**src/rtl/btn_debounce_sel.sv**
```systemverilog
// Push-button front end: two-flop synchroniser, per-button saturating debounce,
// press/release strobes and a latched "last pressed button" selector.
module btn_debounce_sel #(
    parameter int unsigned N_BTN           = 4,
    parameter int unsigned DEBOUNCE_CYCLES = 50000,
    parameter int unsigned CNT_W           = 16,
    localparam int unsigned SEL_W          = (N_BTN > 1) ? $clog2(N_BTN) : 1
) (
    input  logic             clk,
    input  logic             reset,
    input  logic [N_BTN-1:0] btn_raw_n,
    output logic [N_BTN-1:0] btn_db_n,
    output logic [N_BTN-1:0] press_pulse,
    output logic [N_BTN-1:0] release_pulse,
    output logic [SEL_W-1:0] sel_idx,
    output logic             sel_valid
);

    localparam logic [CNT_W-1:0] CntMax = CNT_W'(DEBOUNCE_CYCLES - 1);

    logic [N_BTN-1:0] sync1_q;
    logic [N_BTN-1:0] sync2_q;
    logic [N_BTN-1:0] db_q, db_d;
    logic [N_BTN-1:0] press_q, press_d;
    logic [N_BTN-1:0] release_q, release_d;
    logic [CNT_W-1:0] cnt_q [N_BTN];
    logic [CNT_W-1:0] cnt_d [N_BTN];
    logic [SEL_W-1:0] sel_idx_q, sel_idx_d;
    logic             sel_valid_q, sel_valid_d;

    // Any sample matching the accepted level restarts the count, so a bounce
    // can never accumulate towards a false transition.
    always_comb begin
        db_d      = db_q;
        press_d   = '0;
        release_d = '0;
        for (int i = 0; i < int'(N_BTN); i++) begin
            cnt_d[i] = '0;
            if (sync2_q[i] != db_q[i]) begin
                if (cnt_q[i] == CntMax) begin
                    db_d[i]      = sync2_q[i];
                    press_d[i]   = ~sync2_q[i];
                    release_d[i] = sync2_q[i];
                end else begin
                    cnt_d[i] = cnt_q[i] + CNT_W'(1);
                end
            end
        end
    end

    // Descending scan so the lowest pressed index is the one that sticks.
    always_comb begin
        sel_idx_d   = sel_idx_q;
        sel_valid_d = sel_valid_q;
        for (int i = int'(N_BTN) - 1; i >= 0; i--) begin
            if (press_q[i]) begin
                sel_idx_d   = SEL_W'(i);
                sel_valid_d = 1'b1;
            end
        end
    end

    always_ff @(posedge clk) begin
        if (reset) begin
            sync1_q     <= '1;
            sync2_q     <= '1;
            db_q        <= '1;
            press_q     <= '0;
            release_q   <= '0;
            sel_idx_q   <= '0;
            sel_valid_q <= 1'b0;
            for (int i = 0; i < int'(N_BTN); i++) begin
                cnt_q[i] <= '0;
            end
        end else begin
            sync1_q     <= btn_raw_n;
            sync2_q     <= sync1_q;
            db_q        <= db_d;
            press_q     <= press_d;
            release_q   <= release_d;
            sel_idx_q   <= sel_idx_d;
            sel_valid_q <= sel_valid_d;
            for (int i = 0; i < int'(N_BTN); i++) begin
                cnt_q[i] <= cnt_d[i];
            end
        end
    end

    assign btn_db_n      = db_q;
    assign press_pulse   = press_q;
    assign release_pulse = release_q;
    assign sel_idx       = sel_idx_q;
    assign sel_valid     = sel_valid_q;

endmodule

```
**config.mk**
```make
export PLATFORM = asap7
export DESIGN_NAME = btn_debounce_sel
export DESIGN_NICKNAME = d
export VERILOG_FILES = /design/src/rtl/btn_debounce_sel.sv
export SDC_FILE = /design/constraint.sdc
export NUM_CORES = 1
export LEC_CHECK = 0
export ABC_AREA = 1
export BUFFER_PORTS_ARGS = -buffer_cell BUFx2_ASAP7_75t_R
export CAP_MARGIN = 10
export CORE_MARGIN = 2.5
export CORE_UTILIZATION = 35
export CORNER = TC
export CTS_CLUSTER_DIAMETER = 30
export DETAILED_ROUTE_END_ITERATION = 7
export PLACE_DENSITY = 0.62
export SLEW_MARGIN = 0
export SYNTH_ARGS = -nofsm -noshare
export SYNTH_HDL_FRONTEND = slang
export SYNTH_SLANG_ARGS = --single-unit
```
**constraint.sdc**
```tcl
# times in ps, capacitances in fF
create_clock -name clk -period 220 [get_ports clk]
set_clock_uncertainty 5 [all_clocks]
set_input_delay 0 -clock clk [delete_from_list [all_inputs] [get_ports clk]]
set_output_delay 0 -clock clk [all_outputs]
set_load 10 [all_outputs]
```
; After elaboration in Yosys (flattened, before gate mapping)
; Memory sizes are Yosys's and may differ from the RTL's.
; Cells that the tools add are included.
[totals]
wordCells = 81
memories = 1
inputBits = 6
ramBits = 64
regBits = 23
[memory_table]
columns = name, depth, width, read_ports, rd_clocked_by_memory_dff, wr, line_no
row1 = cnt_q, 4, 16, 4, 0, 4, 26  ; logic [CNT_W-1:0] cnt_q [N_BTN];
[classes]
n_reduce_logical = 13
n_bitwise = 16
add_sub_neg = 4
n_eq_ne = 8
muxes = 22
[op_table]
columns = operator, n
row1 = 16-bit two-way mux, 12
row2 = 16-bit by 1-bit adder with 16-bit output (second input constant), 4
row3 = 16-bit == test (second input constant), 4
row4 = 3-bit OR reduction, 5
row5 = 1-bit NOT, 12
row6 = 1-bit two-way mux, 8
row7 = 2-bit AND reduction, 4
row8 = 2-bit two-way mux, 2
row9 = 1-bit inequality test, 4
row10 = 1-bit bitwise OR, 4
row11 = 4-bit nonzero test, 1
row12 = 3-bit nonzero test, 1
row13 = 2-bit nonzero test, 1
row14 = 2-bit OR reduction, 1

; Logic depth before layout (Yosys ltp)
; Gate-level depths: netlist of run 1.
; An unclocked memory read counts as a cell.
[logic_depth]
ltp_word = 5
mapped_depth = 9

; Worst setup path before layout of run 1
; OpenSTA, ideal clock, no wires.
[synth_timing]
path_type = reg2reg
start = reg db_q[0], in the netlist btn_db_n[0]
end = mem cnt_q[0][10]
stages_incl_launch_ff = 8
setup_slack_ps = -45.6
t_required_ps = 194.3
arrival_ps = 239.9
n_path_buf = 1
cell_sequence = DFFHQNx1 -> INVx1 -> OA21x2 -> OAI21x1 -> INVx1 -> OAI21x1 -> BUFx6f -> AOI21x1
[synth_lines]
columns = element, line_no
row1 = "start, declared", 23  ; logic [N_BTN-1:0] db_q, db_d;
row2 = "start signal, assigned", 67  ; db_q <= '1;
row3 = "start signal, assigned", 78  ; db_q <= db_d;
row4 = "end, declared", 26

==> results of run 1 <==
[synth_stat cells (2+ instances only)]
library cell | n | area [um2]
OAI21x1 | 17 | 1.98
AOI21x1 | 22 | 2.57
NOR2x2 | 13 | 1.90
NAND2x1 | 84 | 7.35
NOR2x1 | 88 | 7.70
BUFx6f | 2 | 0.292
INVx2 | 7 | 0.408
OA21x2 | 8 | 0.816
DFFHQNx1 | 87 | 25.4
AO21x1 | 11 | 0.962
NOR3x2 | 2 | 0.583
AND4x1 | 8 | 0.816
XNOR2x2 | 2 | 0.321
INVx1 | 81 | 3.54
AND2x2 | 29 | 2.54
NAND2x2 | 8 | 1.17
OR3x1 | 2 | 0.175
NAND3x1 | 16 | 2.57
OA211x2 | 2 | 0.233
AND3x1 | 33 | 2.89
BUFx3 | 5 | 0.437
OR2x2 | 5 | 0.437
NOR3x1 | 15 | 2.41
OR4x1 | 2 | 0.204
XOR2x2 | 8 | 1.28
[power by group through the flow]
stage          Combinational [uW]  Clock [uW]  Sequential [uW]
2_1_floorplan                16.7           0              489
3_3_place_gp                 24.5           0              489
3_5_place_dp                 24.7           0              489
4_1_cts                      30.5         325              468
5_1_grt                      31.7         341              468
6_report                     30.2         320              468
[state kept, by name, summed over array words and instances, names as in the netlist]
signal         count
sync1_q            4
sel_valid          1
cnt_q             64
sync2_q            4
press_pulse        4
sel_idx            2
btn_db_n           4
release_pulse      4
[logic make-up after synthesis]
kind of cell	count (synthesis)	synth area share, %
flops	87	36.5
simple gates	305	44.2
buf+inv	98	7.34
compound gates	61	9.69
xor+xnor	10	2.31
[per-layer routing]
metal / vias to the layer above / global-route usage (%)
M6: 0 / 0
M2: 2535 / 9.29
M5: 0 / 1.51
M1: 2122 / -
M4: 23 / 0.661
M3: 91 / 8.66
M7: - / 0
[worst max-delay path, cell delays in order, from the launching register on]
cell and delay, ps:
DFFHQNx1 66, NOR2x2 27, AND2x4 27, NAND2x2 13
NOR2x2 14, NOR2x2 25, INVx4 21, AOI21x1 16
[area by class of cell]
type	count	area [um2]
Tap cell	102	2.97
Fill cell	967	101
Clock buffer	14	1.87
Sequential cell	87	25.4
Timing Repair Buffer	190	16.7
Inverter	90	4.33
Multi-Input combinational cell	376	40.8
Clock inverter	1	0.0729
[per-stage QoR]
step | instances | TNS (ps) | worst slack, ps | power (uW) | hold slack, ps
finish | 860 | -142 | -10.3 | 818 | 3.26
global route | 860 | -565 | -18.3 | 841 | 0.905
CTS | 851 | -170 | -11.5 | 824 | 2.14
detailed placement | 807 | -268 | -12.9 | 513 | 21.6
global placement | 807 | -163 | -9.25 | 513 | 21.8
floorplan | 561 | -697 | -32.2 | 506 | 5.12
[worst paths after layout]
path | slack, ps | cells after the start | to | start
worst max-delay path | -10 | 7 | cnt_q[3][13] | cnt_q[3][1]
worst min-delay path | 3 | 5 | sync1_q[2] | btn_raw_n[2]
worst max register to register | -10 | 7 | cnt_q[3][13] | cnt_q[3][1]
worst min register to register | 38 | 1 | sync2_q[2] | sync1_q[2]
[timing repair]
action | CTS | global route
hold buffers | 18 | 0
setup endpoints to repair | 41 | 61
setup buffers | 11 | 11
pin swaps | 37 | 43
gates resized for setup | 6 | 18
hold endpoints to repair | 19 | 0
==> results.md, run 1 <==
- Status: complete, but fails checks
- Failing checks: setup timing
- Seq pwr share: around 57%
- Register area share after synthesis: 36.5%
- Worst-path maximum fanout: 7
- Clock root buffer: BUFx4
- Global-route wire length before repair: between 2 and 2.5 mm
- Max Used Layer: M5
- Crit end category: register
- CTS Buf Count: 9
- Final worst setup slack: -10.3 ps
- M3 WL: between 600 and 700 um
- Critical Path Start Type: register
- Final period util: 105%
- Routed length on M4: approximately 41 um
- CTS tree: built
- Commonest non-fill, non-tap cell in the layout: BUFx3
- Synth cell types: 29
- Max Freq: roughly 4.3 GHz
- Max VDD drop: 2.55 mV
- M2 wire length: approximately 520 um
- PwrDens: 8890 mW/mm2
- Post-Syn Area: roughly 70 um2
- Tmin final: between 200 and 250 ps
- Clock Sinks: 87
- Net Sw Frac: about 21%
- Yosys reg bits: 87
- Clk pwr share: about 40%
- Row count: 51
- Ys Warns: 1
- Final core utilization: a little under half
- Asr flop ratio synth: 0%
- Combinational power share: under 10%
- Worst-path clk slew: about 26 ps
- WP data arrival: between 200 and 300 ps
- DRC viols: 0
- Drt first pass iters: 3
- Largest net degree at the start of global routing: 14
- RePlAce Congestion: ~0.54
- Routed vias: roughly 4.8k
- Die ar.: 365 um2
- Worst hold path type: in2reg
- Antenna diodes: 0
- Detailed Place HPWL: slightly below 1 mm
- Slew @ Worst Pin: between 60 and 70 ps
- Placed Area: 85.8 um2
- Psw: between 150 and 200 uW
- Ports: 21
- Initial DRC Count: 42
- Setup-failing EPs final: 35
- WL final: 1.21 mm
- Die height: 19.1 um
- Hold Violations, Final: 0
- Vias in the first global route: between 4k and 5k
- ANT nets after route: 0
- Clock Latency Late Sink: 65 ps
- Die X: roughly 19 um
- Layout cell share with drive strength beyond 1: 43.0%
- Area delta synth->final: 32.4%
- Maximum clock path buffer count: 2
- RSZ-0062 raised after global routing: true
- Routed len/inst: about 1.4 um
- Final Cell Area: roughly 92 um2
- Kind of critical path: reg2reg
- Post-Syn Instances: between 500 and 600
- Core ar.: approximately 190 um2
- Pins Over Slew Limit: 0
- Nets: 760
- Mapped Nets: roughly 570
- Highest-count cells in the layout ignoring fill and taps: BUFx3, DFFHQNx1, NOR2x1, NAND2x1, INVx1
- H-tree levels: 3
- GRT Residual Overflow: 0
- Avg Cell Area, Syn: 0.124 um2
- Most common flop cell mapped by yosys: DFFHQNx1
- Port buffer count: 20
- Internal power: roughly 640 uW
- GR Util All Layers: under 10%
- Lkg Pwr: around 0.1 uW
- Vias/cell: 5.55
- CP required: roughly 270 ps
- Initial Util: between 30 and 40%
- Max transition margin: roughly four fifths
- Max-cap viol count: 0
(Power assumes the default switching activity.)
==> run 2, diff against run 1 <==
BUFFER_PORTS_ARGS = -buffer_cell BUFx4_ASAP7_75t_R   (was -buffer_cell BUFx2_ASAP7_75t_R)
clock period = 195 ps   (was 220 ps; I/O delays follow)
==> results.md, run 2 (synthesis results as in run 1) <==
- Largest net degree at the start of global routing: 16
- Vias in the first global route: 4938
- Routed vias: between 4k and 5k
- DRC viols: 0
- Row count: 51
- Storage element area: 25.4 um2
- GR Util All Layers: under 10%
- Clock Latency Late Sink: between 60 and 70 ps
- Reg2reg end: cnt_q[3][9]
- Initial DRC Count: 57
- Worst-path maximum fanout: 7
- Antenna diodes: 0
- Slew @ Worst Pin: slightly above 60 ps
- Nets: around 790
- ANT nets after route: 0
- WP data arrival: between 200 and 300 ps
- Hold depth: 5
- Core ar.: 193 um2
- GRT Residual Overflow: 0
- Detailed Place HPWL: 1.01 mm
- Max FFs per register: 64
- Pins Over Slew Limit: 0
- Global-route wire length before repair: between 2 and 2.5 mm
- Failing checks: setup timing
- Register name with the most flops: cnt_q
- Layout cell share with drive strength beyond 1: 46.3%
- Ports: 21
- Max Freq: roughly 4.3 GHz
- Initial Util: between 30% and 40%
- Drt first pass iters: 4
- Area delta synth->final: 39.8%
- Final core utilization: between 50% and 60%
- Final Cell Area: slightly below 100 um2
- Setup-failing EPs final: slightly above 70
- Placed Area: approximately 89 um2
- CTS Buf Count: 9
- Clock root buffer: BUFx4
- Die height: 19.1 um
- Crit end category: register
- PwrDens: 9890 mW/mm2
- Min-delay src: btn_raw_n[2]
- Max transition margin: between 80 and 90%
- RSZ-0062 raised after global routing: true
- Routed len/inst: approximately 1.4 um
- Kind of critical path: reg2reg
- Clock Sinks: 87
- CTS tree: built
- Status: complete, but fails checks
- Reg2Reg Launch Point: cnt_q[3][3]
- Commonest non-fill, non-tap cell in the layout: BUFx3
- Final worst setup slack: -37.8 ps
- RePlAce Congestion: about 0.55
- Die ar.: roughly 360 um2
- Worst hold path type: in2reg
- H-tree levels: 3
- Lkg Pwr: around 0.11 uW
- Max-cap viol count: 0
- Footprint of the multi-input gates: approximately 40 um2
- Tmin final: 233 ps
- Worst hold endpoint: sync1_q[2]
- R2R depth: 7
- Maximum clock path buffer count: 2
- Hold Violations, Final: 0
- Port buffer count: 20
- Final period util: 119%
- Total power: 961 uW
- WL final: 1.29 mm
- Max VDD drop: between 3 and 4 mV
- # fillers: between 900 and 1k
- CP required: approximately 240 ps
- Critical Path Start Type: register
- Die X: roughly 19 um
- Highest-count cells in the layout ignoring fill and taps: BUFx3, DFFHQNx1, NOR2x1, NAND2x1, INVx1
- R2R Setup Slk: -38 ps
- Vias/cell: between 5 and 6
- Worst-path clk slew: 27 ps
- Hold_ws: approximately 7 ps
run 2: cell types whose count changed in the layout (fill, tap and decap cells not counted), sizes merged:
cell	previous run	this run
BUF	204	232
CKINVDC	0	1
INV	91	92
run 2: worst max-delay path by stage:
stage / start / endpoint / slack, ps / depth (start not counted)
after floorplan: btn_db_n[1] / cnt_q[1][10] / -57 / 6
final: cnt_q[3][3] / cnt_q[3][9] / -38 / 7
after global placement: cnt_q[3][3] / cnt_q[3][13] / -34 / 7
after detailed placement: cnt_q[3][3] / cnt_q[3][15] / -39 / 7
after CTS: cnt_q[2][1] / cnt_q[2][13] / -37 / 8
after global routing: cnt_q[2][1] / cnt_q[2][14] / -48 / 8
run 2: area by class of cell:
type | count | area share, %
inverter | 90 | 4.59
sequential | 87 | 26.1
multi-input combinational | 376 | 42.4
clock inverter | 3 | 0.540
clock buffer | 13 | 1.94
timing repair buffer | 219 | 21.4
tap | 102 | 3.06
run 2: critical path, stage by stage (launching register included):
cell and delay [ps]:
DFFHQNx1 66, NOR2x1 30, AND2x4 30, NAND2x2 12, NOR2x2 14, NOR2x2 26
INVx4 20, AOI21x1 15
run 2: per-layer routing:
metal	vias to the layer above	routed length (um)	GRT usage, %
M5	0	21	0.974
M7	-	0	0
M4	19	56	1.21
M6	0	0	0
M1	2181	-	-
M2	2652	543	9.74
M3	107	665	9.51
run 2: timing repair:
item,4_1_cts,5_1_grt
pin swaps,47,47
endpoints found under the hold margin,20,0
setup endpoints to repair,75,80
setup buffers,15,14
gates cloned,0,0
hold buffers,15,0
resized for setup,32,25
run 2: where the power goes:
part	leakage (uW)	internal, uW	switching, uW
Combinational	0.0891	19.2	17.6
Clock	0.00294	197	199
Sequential	0.0190	526	1.99
Total	0.111	742	219
run 2: stage by stage:
step | worst slack, ps | cells | TNS [ps]
after floorplan | -57.2 | 561 | -2173
after global placement | -33.9 | 830 | -1651
after detailed placement | -38.6 | 830 | -1872
after CTS | -37.4 | 876 | -1706
after global routing | -48.0 | 890 | -2293
final | -37.8 | 890 | -1711
==> run 3, diff against run 2 <==
ABC_AREA = not set   (was 1)
==> results.md, run 3 <==
- Slew @ Worst Pin: around 52 ps
- WP data arrival: between 300 and 400 ps
- Clock Sinks: just under 90
- GR Util All Layers: ~4%
- Kind of critical path: reg2reg
- Max transition margin: a little over four fifths
- Avg Cell Area, Syn: 0.136 um2
- WL final: between 1 and 1.5 mm
- CTS Buf Count: 9
- Pins Over Slew Limit: 0
- ANT nets after route: 0
- Die height: ~18 um
- Port buffer count: 20
- Tmin final: 255 ps
- Initial DRC Count: 80
- Synth top cells by count: DFFHQNx1, INVx1, AND3x1
- Final period util: 131%
- Highest-count cells in the layout ignoring fill and taps: BUFx3, DFFHQNx1, INVx1, AND3x1, NAND2x1
- Nets: roughly 590
- Status: complete, but fails checks
- Area delta synth->final: 35.3%
- Routed vias: 4138
- Largest net degree at the start of global routing: 17
- Max VDD drop: 3.23 mV
- Routed len/inst: about 1.5 um
- Synth area leaders: DFFHQNx1, AND3x1, OR4x1
- Die X: around 18 um
- Drt first pass iters: 2
- Worst hold path type: in2reg
- Setup-failing EPs final: 67
- Post-Syn Instances: 418
- GRT Residual Overflow: 0
- Ports: 21
- Die ar.: about 310 um2
- Core ar.: between 150 and 200 um2
- Critical Path Start Type: register
- Top-count cell post-synth: DFFHQNx1
- Top cell by count, worst path: OR5x1
- CP required: 251 ps
- Synth top area share: 44.7%
- RSZ-0062 raised after global routing: true
- H-tree levels: 3
- M2 wire length: 447 um
- Global-route wire length before repair: between 1.5 and 2 mm
- Vias in the first global route: about 4.1k
- CTS tree: built
- Failing checks: setup timing
- DRC viols: 0
- Worst-path maximum fanout: 5
- Register area share after synthesis: about 45%
- Max FFs per register: 64
- Clock Latency Late Sink: 64 ps
- PwrDens: roughly 12000 mW/mm2
- Commonest non-fill, non-tap cell in the layout: BUFx3
- Vias/cell: about 6.1
- Detailed Place HPWL: 804 um
- Final worst setup slack: -60.1 ps
- Asr flop ratio synth: 0%
- M3 WL: about 500 um
- Max-cap viol count: 0
- Routed length on M4: about 44 um
- Lkg Pwr: slightly below 0.09 uW
- Hold Violations, Final: 0
- RePlAce Congestion: around 0.53
- Clock root buffer: BUFx4
- Row count: 46
- Slowest CP cell: OR5x1
- Maximum clock path buffer count: 2
- Yosys reg bits: between 80 and 90
- Hold_ws: slightly below 10 ps
- Synth area leader: DFFHQNx1
- Max Freq: ~3.9 GHz
- Initial Util: 36.0%
- Register name with the most flops: cnt_q
- Worst-path clk slew: between 20 and 25 ps
- Ys Warns: 1
- Worst stage delay on the critical path: between 60 and 70 ps
- Pre-CTS WS: -57.0 ps
- Most common flop cell mapped by yosys: DFFHQNx1
- Synth cell types: 26
- Layout cell share with drive strength beyond 1: between 40% and 50%
- Crit-path cells: OR5x1, OR5x1, OA21x2, BUFx6f, AND2x2
- Crit end category: register
- Mapped Nets: between 400 and 500
- Antenna diodes: 0
- Total power: a little under 900 uW
- Post-Syn Area: 56.8 um2
-- run 3: kinds of logic after synthesis --
logic type,after synthesis,synth area share (%)
AOI/OAI and AO/OA,41,8.68
xor gates and xnor gates,21,5.93
DFF,87,44.7
buffers and inverters,60,5.60
and+or+nand+nor,209,35.1
-- run 3: power breakdown --
part	total [uW]	leakage (uW)	internal, uW	switching (uW)
Sequential	528	0.0190	527	1.55
Clock	333	0.00224	161	172
Combinational	30.9	0.0672	18.1	12.8
Total	892	0.0885	705	186
-- run 3: metrics by stage --
step / cell area, um2 / instances / utilization (%) / setup TNS (ps)
3_3_place_gp: 71.6 / 634 / 45.4 / -2913
5_1_grt: 76.8 / 679 / 48.7 / -3275
3_5_place_dp: 71.6 / 634 / 45.4 / -2999
4_1_cts: 75.9 / 672 / 48.2 / -2918
6_report: 76.8 / 679 / 48.7 / -2880
2_1_floorplan: 57.8 / 418 / - / -3415
-- run 3: critical path, delay by kind of cell (launching register included) --
kind                   cells  cell delay [ps]
AOI/OAI and AO/OA          1               35
and+or+nand+nor            3              132
DFF                        1               56
buffers and inverters      1               23
-- run 3: area by class of cell --
cell class / count / area (um2)
tap: 92 / 2.68
clock buffer: 15 / 1.75
inverter: 47 / 2.14
timing repair buffer: 166 / 15.4
clock inverter: 1 / 0.0729
fill: 804 / 80.8
multi-input combinational: 271 / 29.4
sequential: 87 / 25.4
-- run 3: routing by layer --
metal / track usage, % / vias to the layer above / part of all wire [%]
M1: - / 1780 / -
M2: 8.82 / 2223 / 44
M3: 8.47 / 113 / 50
M4: 0.907 / 22 / 4.3
M5: 1.57 / 0 / 2.5
M6: 0 / 0 / 0
M7: 0 / - / 0
-- run 3: what timing repair did --
item                       4_1_cts  5_1_grt
gates cloned                     0        0
hold endpoints to repair        15        1
setup buffers                    9       10
setup endpoints to repair       71       76
hold buffers                    14        1
resized for setup               20       10
pin swaps                       32       17
-- run 3: path summary, 6_finish.rpt --
| check | slack (ps) | cells past startpoint | endpoint | from |
|---|---|---|---|---|
| worst min register to register | 38 | 1 | sync2_q[1] | sync1_q[1] |
| worst max-delay path | -60 | 5 | cnt_q[3][0] | cnt_q[3][1] |
| worst min-delay path | 10 | 5 | sync1_q[2] | btn_raw_n[2] |
| worst max register to register | -60 | 5 | cnt_q[3][0] | cnt_q[3][1] |
